### src/rtl/seq_counter_pkg.sv
// -----------------------------------------------------------------------------
// seq_counter_pkg
// Shared defaults and helpers for the table-driven sequence counter.
//   DEF_WIDTH      default counter state width
//   DEF_START_VAL  default reset / restart value
//   DEF_CNT_W      default step counter width
//   default_next() reset contents of the next-state table (binary up-count)
// -----------------------------------------------------------------------------
package seq_counter_pkg;

    localparam int DEF_WIDTH     = 4;
    localparam int DEF_START_VAL = 0;
    localparam int DEF_CNT_W     = 8;

    // Successor of entry i in a plain binary up-count of the given width.
    function automatic int unsigned default_next(input int unsigned width,
                                                 input int unsigned i);
        return (i + 32'd1) % (32'd1 << width);
    endfunction

endpackage

### src/rtl/seq_next_table.sv
// -----------------------------------------------------------------------------
// seq_next_table
// 2**WIDTH x WIDTH next-state register file.
//   clk          clock, rising edge
//   rst          synchronous active-low reset; entries return to default_next
//   wr_en        write strobe
//   wr_addr      write index
//   wr_data      write value
//   lookup_addr  asynchronous read index (current counter state)
//   lookup_data  table[lookup_addr], combinational
//   rd_addr      readback index
//   rd_data      table[rd_addr], registered (old value on same-cycle write)
// -----------------------------------------------------------------------------
module seq_next_table
    import seq_counter_pkg::*;
#(
    parameter int WIDTH = DEF_WIDTH
) (
    input  logic             clk,
    input  logic             rst,
    input  logic             wr_en,
    input  logic [WIDTH-1:0] wr_addr,
    input  logic [WIDTH-1:0] wr_data,
    input  logic [WIDTH-1:0] lookup_addr,
    output logic [WIDTH-1:0] lookup_data,
    input  logic [WIDTH-1:0] rd_addr,
    output logic [WIDTH-1:0] rd_data
);

    localparam int DEPTH = 2 ** WIDTH;

    logic [WIDTH-1:0] table_r   [DEPTH];
    logic [WIDTH-1:0] rst_val_s [DEPTH];
    logic [WIDTH-1:0] rd_data_r;

    // Constant reset image of the table, one binary successor per entry.
    for (genvar g = 0; g < DEPTH; g++) begin : g_rst_val
        localparam logic [31:0] RST_FULL = 32'(default_next(WIDTH, g));
        assign rst_val_s[g] = RST_FULL[WIDTH-1:0];
    end

    // Table storage: reset discards any concurrent write.
    always_ff @(posedge clk) begin
        if (!rst) begin
            for (int i = 0; i < DEPTH; i++) begin
                table_r[i] <= rst_val_s[i];
            end
        end else if (wr_en) begin
            table_r[wr_addr] <= wr_data;
        end
    end

    // Registered readback port; samples the pre-write contents.
    always_ff @(posedge clk) begin
        if (!rst) begin
            rd_data_r <= {WIDTH{1'b0}};
        end else begin
            rd_data_r <= table_r[rd_addr];
        end
    end

    // Lookup sees the stored (old) entry, giving read-before-write for q.
    assign lookup_data = table_r[lookup_addr];
    assign rd_data     = rd_data_r;

endmodule

### src/rtl/seq_table_counter.sv
// -----------------------------------------------------------------------------
// seq_table_counter
// Fully synchronous sequence counter whose successor function is a
// run-time programmable next-state table.
//   clk       clock, rising edge
//   rst       synchronous active-low reset
//   en        advance q to table[q]
//   load      force q to load_val (wins over en)
//   load_val  value for load
//   wr_en     table write strobe
//   wr_addr   table write index
//   wr_data   table write value
//   rd_addr   table readback index
//   rd_data   table[rd_addr], registered, 1-cycle latency
//   q         current state, registered
//   restart   1-cycle registered pulse when q becomes START_VAL by en or load
//   step_cnt  saturating count of advances since last restart
// -----------------------------------------------------------------------------
module seq_table_counter
    import seq_counter_pkg::*;
#(
    parameter int WIDTH     = DEF_WIDTH,
    parameter int START_VAL = DEF_START_VAL,
    parameter int CNT_W     = DEF_CNT_W
) (
    input  logic             clk,
    input  logic             rst,
    input  logic             en,
    input  logic             load,
    input  logic [WIDTH-1:0] load_val,
    input  logic             wr_en,
    input  logic [WIDTH-1:0] wr_addr,
    input  logic [WIDTH-1:0] wr_data,
    input  logic [WIDTH-1:0] rd_addr,
    output logic [WIDTH-1:0] rd_data,
    output logic [WIDTH-1:0] q,
    output logic             restart,
    output logic [CNT_W-1:0] step_cnt
);

    localparam logic [WIDTH-1:0] START_Q  = WIDTH'(START_VAL);
    localparam logic [CNT_W-1:0] STEP_MAX = {CNT_W{1'b1}};
    localparam logic [CNT_W-1:0] STEP_ONE = {{(CNT_W-1){1'b0}}, 1'b1};

    logic [WIDTH-1:0] q_r;
    logic             restart_r;
    logic [CNT_W-1:0] step_cnt_r;

    logic [WIDTH-1:0] table_next_s;
    logic [WIDTH-1:0] q_next_s;
    logic             restart_next_s;
    logic [CNT_W-1:0] step_next_s;

    seq_next_table #(
        .WIDTH (WIDTH)
    ) u_table (
        .clk         (clk),
        .rst         (rst),
        .wr_en       (wr_en),
        .wr_addr     (wr_addr),
        .wr_data     (wr_data),
        .lookup_addr (q_r),
        .lookup_data (table_next_s),
        .rd_addr     (rd_addr),
        .rd_data     (rd_data)
    );

    // Next-state selection: load over en over hold.
    always_comb begin
        q_next_s       = q_r;
        restart_next_s = 1'b0;
        step_next_s    = step_cnt_r;
        if (load) begin
            q_next_s       = load_val;
            restart_next_s = (load_val == START_Q);
            step_next_s    = {CNT_W{1'b0}};
        end else if (en) begin
            q_next_s = table_next_s;
            if (table_next_s == START_Q) begin
                restart_next_s = 1'b1;
                step_next_s    = {CNT_W{1'b0}};
            end else if (step_cnt_r == STEP_MAX) begin
                // Saturate rather than wrap so long runs stay distinguishable.
                step_next_s = STEP_MAX;
            end else begin
                step_next_s = step_cnt_r + STEP_ONE;
            end
        end else begin
            q_next_s       = q_r;
            restart_next_s = 1'b0;
            step_next_s    = step_cnt_r;
        end
    end

    // Counter state registers.
    always_ff @(posedge clk) begin
        if (!rst) begin
            q_r        <= START_Q;
            restart_r  <= 1'b0;
            step_cnt_r <= {CNT_W{1'b0}};
        end else begin
            q_r        <= q_next_s;
            restart_r  <= restart_next_s;
            step_cnt_r <= step_next_s;
        end
    end

    assign q        = q_r;
    assign restart  = restart_r;
    assign step_cnt = step_cnt_r;

endmodule

### config.mk
export PLATFORM = ihp-sg13g2
export DESIGN_NAME = seq_table_counter
export DESIGN_NICKNAME = d
export VERILOG_FILES = /design/src/rtl/seq_counter_pkg.sv /design/src/rtl/seq_next_table.sv /design/src/rtl/seq_table_counter.sv
export SDC_FILE = /design/constraint.sdc
export NUM_CORES = 1
export LEC_CHECK = 0
export ABC_AREA = 1
export ABC_CLOCK_PERIOD_IN_PS = 1300
export BUFFER_PORTS_ARGS = -buffer_cell sg13g2_buf_4
export CELL_PAD_IN_SITES_DETAIL_PLACEMENT = 0
export CELL_PAD_IN_SITES_GLOBAL_PLACEMENT = 2
export CORE_MARGIN = 30
export CORE_UTILIZATION = 39
export CTS_CLUSTER_DIAMETER = 30
export CTS_CLUSTER_SIZE = 7
export DETAILED_ROUTE_END_ITERATION = 12
export MAX_ROUTING_LAYER = Metal4
export PLACE_DENSITY = 0.86
export SLEW_MARGIN = 30
export SYNTH_ARGS = -nofsm -noshare
export SYNTH_HDL_FRONTEND = slang
export SYNTH_SLANG_ARGS = --single-unit
### constraint.sdc
create_clock -name clk -period 1.3 [get_ports clk]
set_input_delay 0.195 -clock clk [delete_from_list [all_inputs] [get_ports clk]]
set_output_delay 0.195 -clock clk [all_outputs]
set_load 0.02 [all_outputs]
Word level (Yosys, flattened, before mapping)
Memories as Yosys holds them, arrays and structs flattened. A register that Yosys moved wholly into a read port is not among the register bits.
Cells that the tools add are included.

storage, ports and cells
  word-level logic and storage cells = 29
  bits in writable memories = 64
  register bits after elaboration = 13
  output and inout bits = 17
  memories kept = 1
  bits of input ports = 21

operators by class
  muxes and demuxes = 16
  equal/unequal tests = 1
  bitwise logic cells = 1
  $add $sub $neg = 1
  reduce and logical (&&, ||, !) cells = 6

memory list
  name             words  bits a word  read ports  clocked after Yosys merged registers in  write ports  RTL line              source
  u_table.table_r  16     4            2           2                                        16           seq_next_table.sv:32  logic [WIDTH-1:0] table_r [DEPTH];

operators with widths
  operator                                                        count
  4-bit two-way mux                                               6
  8-bit two-way mux                                               2
  8-bit by 1-bit adder with 8-bit output (second input constant)  1
  8-bit equality test (second input constant)                     1
  4-bit zero test                                                 2
  1-bit two-way mux                                               8
  4-bit OR reduction                                              1
  2-bit nonzero test                                              1
  2-bit OR reduction                                              1
  1-bit zero test                                                 1
  1-bit NOT                                                       1

Longest topological paths before layout
Gate-level depths: netlist of the first run.

  word-level depth = 5
  depth in mapped cells = 13
  gate-level depth less buffers = 11

Modules after synthesis
From an unflattened synthesis of the first run, not the netlist that was laid out.

unflattened totals
  cell total of the unflattened synthesis = 646
  area total of the unflattened synthesis = 8,717.5 sq um

modules (own cells, without submodules)
  module             instances  cells an instance  area an instance (sq um)  sequential area each (sq um)
  seq_next_table     1          561                7,434.8                   3,331.2
  seq_table_counter  1          85                 1,282.7                   636.9

Worst setup path after synthesis of the first run
Ideal clock, no wire load.

  path type = flip-flop to flip-flop
  from = register step_cnt_r[0] (netlist: step_cnt[0])
  to = register step_cnt_r[0] (netlist: step_cnt[0])
  buffers on the path = 0
  slack = 176 ps
  cell stages (with the launch flop) = 9
  clock period less this slack = 1,124 ps
  library setup time = 129 ps
  data required time = 1,171 ps
  arrival time = 995 ps
  cell sequence = dfrbpq_1 nand3_1 nor2_2 nand3_1 nor2_2 nand2_2 a21oi_1 nand2_1 a21oi_1

on the way
  word-level cells in the longest chain between the ends = 3
  elaborated cells between the ends (all ways) = 4
  those cells by class = add/sub (1); eq/ne (1); mux (2)

RTL lines
  item                                                                           RTL line                                          source
  start, declared                                                                seq_table_counter.sv:47                           logic [CNT_W-1:0] step_cnt_r;
  start signal, assigned                                                         seq_table_counter.sv:100                          step_cnt_r <= {CNT_W{1'b0}};
  start signal, assigned                                                         seq_table_counter.sv:104                          step_cnt_r <= step_next_s;
  8-bit by 1-bit adder with 8-bit output or 8-bit equality test (tied branches)  seq_table_counter.sv:86, seq_table_counter.sv:82
  8-bit two-way mux (*)                                                          seq_table_counter.sv:82                           end else if (step_cnt_r == STEP_MAX) begin
  8-bit two-way mux (*)                                                          seq_table_counter.sv:79                           if (table_next_s == START_Q) begin

Every way passes the cells marked *; elsewhere a longest branch is shown, timed or not.
A chain may end at the register's enable or synchronous reset.

==> results.toml, run 1 <==
[sta]
timing.final.crit_period_ns = 1.215
setup_slack_ns = 0.08544
slew_headroom_pct = 89.88
tightest_slew_ns = 0.2538
drv_slew = 0
hold_viol_final = 0
period_share_pct = 93.43
drv_fanout = 1
fmax_mhz = 823.3
setup-tns-final_ns = 0
clock_skew_ns = 0.01344
timing.hold.ws_ns = 0.1246
setup_viol = 0

[yosys]
synth_top_area_cell = "dfrbpq_1"
muxShareOfSynthArea_pct = 0
synth_top_area_share_pct = 47.70
synth_area_leaders = "dfrbpq_1 (48%), nand2_1 (11%), nand3_1 (7.7%)"
ys_seq_area_share_pct = 47.70
synth_cell_types = 26
netlist_instances = 626
yosysMostFrequentCell = "nand2_1"
synth_compound_area_share_pct = 17.46
ys_ff_latch = 85
yosys-top-cells-count = "nand2_1 (136), dfrbpq_1 (85), inv_1 (80)"
yosysWarnings = 1
yosys.area_share.simple_pct = 24.19
syn-cell-area_um2 = 8731
synth_comb_area_leader = "simple AND/OR/NAND/NOR gates"
synth.avg_cell_area_um2 = 13.95
yosys_most_used_dff = "dfrbpq_1"
synthXorXnorAreaFrac_pct = 0.8314

[global_route]
grt_overflow = 0
grt_pass1_wl_mm = 31.49
track_usage_pct = 8.634
grt_max_degree = 17
antenna_found_initial = 0
grt_pass1_vias = 4917

[worst_setup_path]
critPathCaptureType = "flop"
crit_family = "simple AND/OR/NAND/NOR gates"
cpPeakStageDelay_ns = 0.23
cp.required_ns = 1.48
crit_top_cell = "nand2_1"
cp.buffers_inverters = 2
crit_type = "flop to flop"
crit_chain = "inv_4 > buf_1 > nand2_1 > nand3_1 > nand3_1 > nand2_1 > nand2_1 > nand2_2 > nor2_2 > nand2_2 > nand2_1 > a21oi_1"
cp_slowest_cell = "dfrbpq_2"
worst-path-max-fanout = 8
cp.arrival_ns = 1.39
startpoint_type = "flop"

[pwr]
power.density_nw_per_um2 = 621.9
peakVddDrop_mv = 26.09
leakagePower_uw = 0.7474

[clock_tree]
clk_pin_slew_ns = 0.03
cts_buffers = 17
clk_latency_ns = 0.30
cts_tree = "built"
cts_root_buffer = "buf_8"
clock_path_buffers = 2
cts_sinks = 85
cts.htree.levels = 4

[die]
die_y_um = 209.6
io_pins = 38
initial_core_util_pct = 39.67
die_x_um = 209.6
num_tap_cells = 0
dieArea_um2 = 43940
core-area_um2 = 22010
num_rows = 39

[placement]
gp_congestion = 0.6416
post-place-cells = 777
port_buffers = 37
dp_slack_ns = -0.03203
hpwl_mm = 16.42

[min_path]
hp-class = "input pin to flop"

[final_layout]
final_util_pct = 49.55
layout-drive-gt1-share_pct = 11.88
final.fill_count = 1317
areaGrowthSynthToFinish_pct = 24.90
diodes = 0
fin_nets = 820
instances_no_fill = 808

[routing]
vias_per_cell = 5.710
postRouteWirelength_mm = 20.23
routed-wl-metal4_um = 770
dr_wl_metal3_mm = 9.972
vias = 4614
firstDrtPassIters = 4
routedWlPerCell_um = 25.04
drc = 0
drt_iter0_markers = 291
ant_nets = 0
drt-metal2-wl_mm = 9.490

[run_status]
status = "finished with violations"
violations = "max-fanout violations"

[run]
drv_cap = 0
cells in the final DEF (no fill, tap or decap), types with 2 or more instances in the layout:
cell type and instances:
xor2_1 2, inv_4 2, nand2b_1 9, buf_4 41, buf_8 4, nor2_1 20
dfrbpq_2 4, nor2b_1 4, nand2_1 134, a22oi_1 36, nor3_1 2, tiehi 85
buf_1 45, buf_2 12, xnor2_1 3, dfrbpq_1 81, buf_16 16, o21ai_1 66
a21oi_1 58, nor2_2 4, inv_1 91, nand3_1 74, nor3_2 4, nand2_2 6
per-layer routing:
| metal | part of all wire, % | GRT usage (%) | vias up |
|---|---|---|---|
| Metal3 | 49 | 11.22 | 118 |
| Metal5 | 0 | - | - |
| Metal1 | - | - | 2415 |
| Metal2 | 47 | 13.91 | 2081 |
| Metal4 | 3.8 | 0.06879 | 0 |
power breakdown:
part	total, uW	internal, uW	switching [uW]
combinational	542	198	344
clock	2740	1870	876
sequential	3500	3470	24.5
worst paths after layout:
kind,slack (ns),start,depth (start not counted),end
setup / recovery,0.09,flop,12,step_cnt[0]$_SDFFE_PP0P_
hold / removal,0.12,en,3,step_cnt[7]$_SDFFE_PP0P_
setup reg to reg,0.09,flop,12,step_cnt[0]$_SDFFE_PP0P_
hold reg to reg,0.29,u_table.table_r[1][2]$_SDFFCE_PN0P_,2,u_table.table_r[1][2]$_SDFFCE_PN0P_
kinds of logic (layout without fill, tap and decap cells):
group                     Yosys count  after routing
xor gates and xnor gates            5              5
buffers and inverters             115            213
DFF                                85             85
and+or+nand+nor                   259            259
other                               1             85
AOI/OAI and AO/OA                 161            161
registers in the layout (all words and copies together) (netlist names), named ones only:
register         flops
q                    4
restart              1
step_cnt             8
u_table.rd_data      4
u_table.table_r     64
worst min-delay path, delay by kind of cell:
kind | cells | cell delay [ns]
AO/OA/AOI/OAI | 1 | 0.08
buffers and inverters | 1 | 0.08
AND/OR/NAND/NOR | 1 | 0.04
final cells by class:
| cell class | count | area [um^2] | area share [%] |
|---|---|---|---|
| clock buffers | 17 | 749.3 | 6.872 |
| repair buffers | 101 | 1101 | 10.10 |
| tie cells | 85 | 616.9 | 5.657 |
| flip-flops and latches | 85 | 4171 | 38.25 |
| multi-input cells | 425 | 3723 | 34.14 |
| inverters | 84 | 482.6 | 4.426 |
| clock inverters | 11 | 59.88 | 0.5491 |
timing repair:
item	CTS	global route
setup buffers	0	3
gates resized for setup	1	20
hold buffers	0	0
pin swaps	0	4
setup endpoints to repair	8	11
through the flow:
step / instance area, um^2 / power [uW]
finish: 10900 / 6781
global route: 10900 / 7012
CTS: 10800 / 6807
detailed placement: 9985 / 4040
global placement: 9985 / 4038
floorplan: 9341 / 3868
Note: power is estimated with default switching activity, not from simulation.
==> inputs of run 2 (changes only) <==
CORE_UTILIZATION = 35   (was 39)
PLACE_DENSITY = 0.79   (was 0.86)
==> run 2 against run 1 <==
  * The run still ends with max-fanout violations unresolved
  * Sequential cell count unchanged
  * Via count down 0.54%
  * Design area up 1.6%
  * Die area up 8.1%
  * Global-route usage down 0.39 points
  * Non-clock buffer count up 10
  * Clock power about the same
  * Core utilization down 4.2 points
  * Critical endpoint is now step_cnt[2]$_SDFFE_PP0P_
  * Highest routed layer unchanged
==> results.toml, run 2 (synthesized netlist as in run 1, its figures left out) <==
[run_status]
status = "finished with violations"
violations = "max-fanout violations"

[global_route]
grt_pass1_wl_mm = 31.94
grt_pass1_vias = 4788
track_usage_pct = 8.240
antenna_found_initial = 0
grt_overflow = 0
grt_max_degree = 17

[sta]
slew_headroom_pct = 89.60
clock_skew_ns = 0.008964
fmax_mhz = 807.3
setup-tns-final_ns = 0
rsz0062_at_grt = "true"
setup_slack_ns = 0.06128
tightest_slew_ns = 0.2608
setup_viol = 0
timing.final.crit_period_ns = 1.239
hold_viol_final = 0
drv_fanout = 1
drv_slew = 0
period_share_pct = 95.29

[clock_tree]
cts.htree.levels = 4
postCtsHoldBufs = 0
clk_latency_ns = 0.31
cts_buffers = 17
clk_pin_slew_ns = 0.03
cts_sinks = 85
cts_root_buffer = "buf_8"
clock_path_buffers = 2
cts_tree = "built"

[pwr]
power.density_nw_per_um2 = 616.1
peakVddDrop_mv = 10.83
leakagePower_uw = 0.8799

[routing]
routedWlPerCell_um = 25.52
drt_iter0_markers = 220
drc = 0
ant_nets = 0
vias_per_cell = 5.610
firstDrtPassIters = 4
vias = 4589
postRouteWirelength_mm = 20.88

[worst_setup_path]
worst-path-max-fanout = 8
reg2reg_slack_ns = 0.06
cp.required_ns = 1.48
critPathCaptureType = "flop"
crit_type = "flop to flop"
startpoint_type = "flop"
cpPeakStageDelay_ns = 0.27
cp.arrival_ns = 1.42
crit_chain = "buf_4 > nand2_1 > nand3_1 > nand3_1 > nand3_1 > nand2_1 > nor2_2 > nand2_2 > buf_8 > nand2_1 > a21oi_1"
cp_slowest_cell = "dfrbpq_2"

[die]
dieArea_um2 = 47500
num_rows = 41
core-area_um2 = 24400
die_x_um = 217.9
initial_core_util_pct = 35.78
num_tap_cells = 0
io_pins = 38
die_y_um = 217.9

[final_layout]
areaGrowthSynthToFinish_pct = 26.85
design_area_um2 = 11080
layout-drive-gt1-share_pct = 12.35
largest_register_ffs = 64
final_cell_mix = "nand2_1 (127), inv_1 (91), tiehi (85), dfrbpq_1 (83), nand3_1 (74)"
final_common_cell = "nand2_1"
largest-register = "u_table.table_r"
fin_nets = 830
diodes = 0
final_util_pct = 45.39

[run]
drv_cap = 0

[placement]
gp_congestion = 0.6581
hpwl_mm = 16.97
port_buffers = 37
place_area_um2 = 10110
dp_slack_ns = -0.08188

[min_path]
hp-class = "input pin to flop"
## run 2: changes by cell type in the layout (fill, tap and decap cells not counted), sizes merged
cell  delta
buf     +10
## run 2: area by class of cell
type                       count  area, um^2
fill                        1552       13330
sequential                    85        4168
multi-input combinational    425        3752
timing repair buffer         111        1239
clock buffer                  17       749.3
tie                           85       616.9
inverter                      84       489.9
clock inverter                11       59.88
## run 2: worst max-delay path: cells and delay by family (launching register included)
family,cells,cell delay (ns)
simple gates,8,0.54
flops,1,0.27
buf+inv,2,0.25
compound gates,1,0.06
## run 2: layer usage
metal	up-vias	wire length [um]	track usage [%]
Metal5	-	0	-
Metal4	0	600	0.1092
Metal3	96	9823	10.38
Metal2	2060	10450	13.65
Metal1	2433	-	-
## run 2: final timing paths
check                                                          from                                  end  depth (start not counted)
worst max-delay path                                           flop             step_cnt[2]$_SDFFE_PP0P_                         11
worst max register to register                                 flop             step_cnt[2]$_SDFFE_PP0P_                         11
worst min-delay path                                    load_val[1]                   restart$_SDFF_PN0_                          3
worst min register to register  u_table.table_r[7][2]$_SDFFCE_PN0P_  u_table.table_r[7][2]$_SDFFCE_PN0P_                          2
## run 2: per-stage QoR
step / hold slack [ns] / power (uW) / std cells
CTS: 0.1090 / 6854 / 815
global route: 0.09482 / 7070 / 818
finish: 0.1217 / 6824 / 818
floorplan: 0.2679 / 3868 / 710
global placement: 0.2815 / 4075 / 787
detailed placement: 0.2840 / 4074 / 787
## run 2: repair_timing
action                     4_1_cts  5_1_grt
resized for setup                7       21
gates cloned                     0        0
setup endpoints to repair       11       11
setup buffers                    1        3
pin swaps                        4        7
## run 2: report_power, final
part	switching, uW	internal [uW]	total (uW)
sequential	25.7	3470	3500
clock	866	1870	2730
combinational	365	227	592
total	1260	5570	6820
==> inputs of run 3 (changes only) <==
PLACE_DENSITY = not set   (was 0.79)
PLACE_DENSITY_LB_ADDON = 0.25   (was not set)
==> run 3 against run 2 <==
  * The flow still finishes with violations (max-fanout violations)
  * Via count rose by 1.7%
  * Final cell count is 0.12% higher
  * Design area is 1.0% higher
  * Combinational power is 2% higher
  * First-iteration DRC count increased by 1.8%
  * Sequential power hardly changed
  * Die area did not move
  * Clock power hardly changed
  * Routed wire length increased by 2.6%
  * Global-route usage grew 0.084 points
  * Sequential cell count unchanged
  * Total power grew 0.14%
  * Largest power group unchanged
==> results.toml, run 3 (synthesized netlist as in run 1, its figures left out) <==
[die]
initial_core_util_pct = 35.78
die_x_um = 217.9
num_tap_cells = 0
io_pins = 38
dieArea_um2 = 47500
die_y_um = 217.9
num_rows = 41
core-area_um2 = 24400

[pwr]
leakagePower_uw = 0.8798
seq_power_share_pct = 51.2
power.density_nw_per_um2 = 610.7
p_switching_uw = 1259
p_sw_share_pct = 18.42
finalPower_uw = 6833
comb_power_share_pct = 8.9
p_clk_share_pct = 40.0
intPower_uw = 5573
peakVddDrop_mv = 53.18

[sta]
timing.final.crit_period_ns = 1.272
clock_skew_ns = 0.007505
fmax_mhz = 786.1
period_share_pct = 97.86
rsz0062_at_grt = "true"
drv_fanout = 1
tightest_slew_ns = 0.3159
slew_headroom_pct = 87.40
setup_viol = 0
drv_slew = 0
hold_viol_final = 0
timing.hold.ws_ns = 0.1001

[run_status]
status = "finished with violations"
violations = "max-fanout violations"

[final_layout]
multiInputGateArea_um2 = 3767
largest_register_ffs = 64
design_area_um2 = 11190
areaGrowthSynthToFinish_pct = 28.16
final_cell_mix = "nand2_1 (126), inv_1 (91), tiehi (85), dfrbpq_1 (84), nand3_1 (74)"
final_common_cell = "nand2_1"
regArea_um2 = 4166
layout-drive-gt1-share_pct = 13.43
diodes = 0
final.fill_count = 1528
largest-register = "u_table.table_r"
fin_nets = 831

[min_path]
whs_path_depth = 3
hp-class = "input pin to flop"

[worst_setup_path]
cpPeakStageDelay_ns = 0.25
cp.buffers_inverters = 3
r2r_cells = 13
cp.arrival_ns = 1.44
reg2reg_slack_ns = 0.03
crit_family = "simple AND/OR/NAND/NOR gates"
cp.required_ns = 1.47
worst-path-max-fanout = 8
startpoint_type = "flop"
critPathCaptureType = "flop"
worst-path-stages = 13
cp_slowest_cell = "dfrbpq_2"
crit_chain = "buf_8 > buf_1 > nor2_2 > nor2b_1 > nand2_1 > nand3_1 > nand3_1 > nand2_2 > nor2_2 > nand2_2 > buf_8 > nand2_1 > a21oi_1"
crit_type = "flop to flop"

[clock_tree]
cts.htree.levels = 4
clk_pin_slew_ns = 0.03
cts_sinks = 85
clock_path_buffers = 2
cts_tree = "built"
cts_root_buffer = "buf_8"
clk_latency_ns = 0.30
cts_buffers = 17

[global_route]
grt_max_degree = 17
antenna_found_initial = 0
grt_pass1_vias = 4762
grt_overflow = 0
grt_pass1_wl_mm = 32.07
track_usage_pct = 8.323

[routing]
ant_nets = 0
routed-wl-metal4_um = 419
vias = 4669
routedWlPerCell_um = 26.14
drt_iter0_markers = 224
vias_per_cell = 5.701
drc = 0
postRouteWirelength_mm = 21.41
drt-metal2-wl_mm = 11.16
firstDrtPassIters = 4
dr_wl_metal3_mm = 9.834

[placement]
gp_congestion = 0.6360
port_buffers = 37
place_area_um2 = 10190
hpwl_mm = 17.01

[run]
drv_cap = 0
run 3: stage by stage:
stage	TNS (ns)	cells	setup slack, ns	util, %
global placement	0	784	0.004956	41.76
finish	0	819	0.02786	45.86
CTS	0	812	0.03382	45.11
global route	-0.5919	819	-0.07742	45.86
detailed placement	0	784	0.001145	41.76
floorplan	0	710	0.1763	-
run 3: per-layer routing:
layer   up-vias  share of wire, %  GRT usage, %
Metal2     2166                52         14.30
Metal1     2435                 -             -
Metal5        -                 0             -
Metal4        0               2.0             0
Metal3       68                46         10.17
run 3: area by class of cell:
| class | instances | area share [%] |
|---|---|---|
| tie | 85 | 5.513 |
| timing repair buffer | 112 | 12.02 |
| multi-input combinational | 425 | 33.66 |
| inverter | 84 | 4.346 |
| clock buffer | 17 | 6.697 |
| clock inverter | 11 | 0.5351 |
| sequential | 85 | 37.23 |
run 3: power by group through the flow:
stage                     registers, uW  clock network [uW]  logic, uW
after global placement             3520                   0        563
final                              3500                2730        605
after floorplan                    3530                   0        343
after detailed placement           3520                   0        565
after CTS                          3490                2780        567
after global routing               3500                2890        673
run 3: path summary, 6_finish.rpt:
kind | startpoint | to
setup / recovery | flop | step_cnt[5]$_SDFFE_PP0P_
hold / removal | wr_data[0] | u_table.table_r[5][0]$_SDFFCE_PN0P_
setup reg to reg | flop | step_cnt[5]$_SDFFE_PP0P_
hold reg to reg | u_table.table_r[2][3]$_SDFFCE_PN0P_ | u_table.table_r[2][3]$_SDFFCE_PN0P_
run 3: timing repair:
action / 4_1_cts / 5_1_grt
setup buffers: 0 / 7
endpoints found under the setup margin: 3 / 9
hold buffers: 0 / 0
pin swaps: 0 / 11
gates resized for setup: 2 / 19
run 3: worst min-delay path: stages:
cell     delay [ns]
buf_4          0.06
inv_1          0.05
o21ai_1        0.06
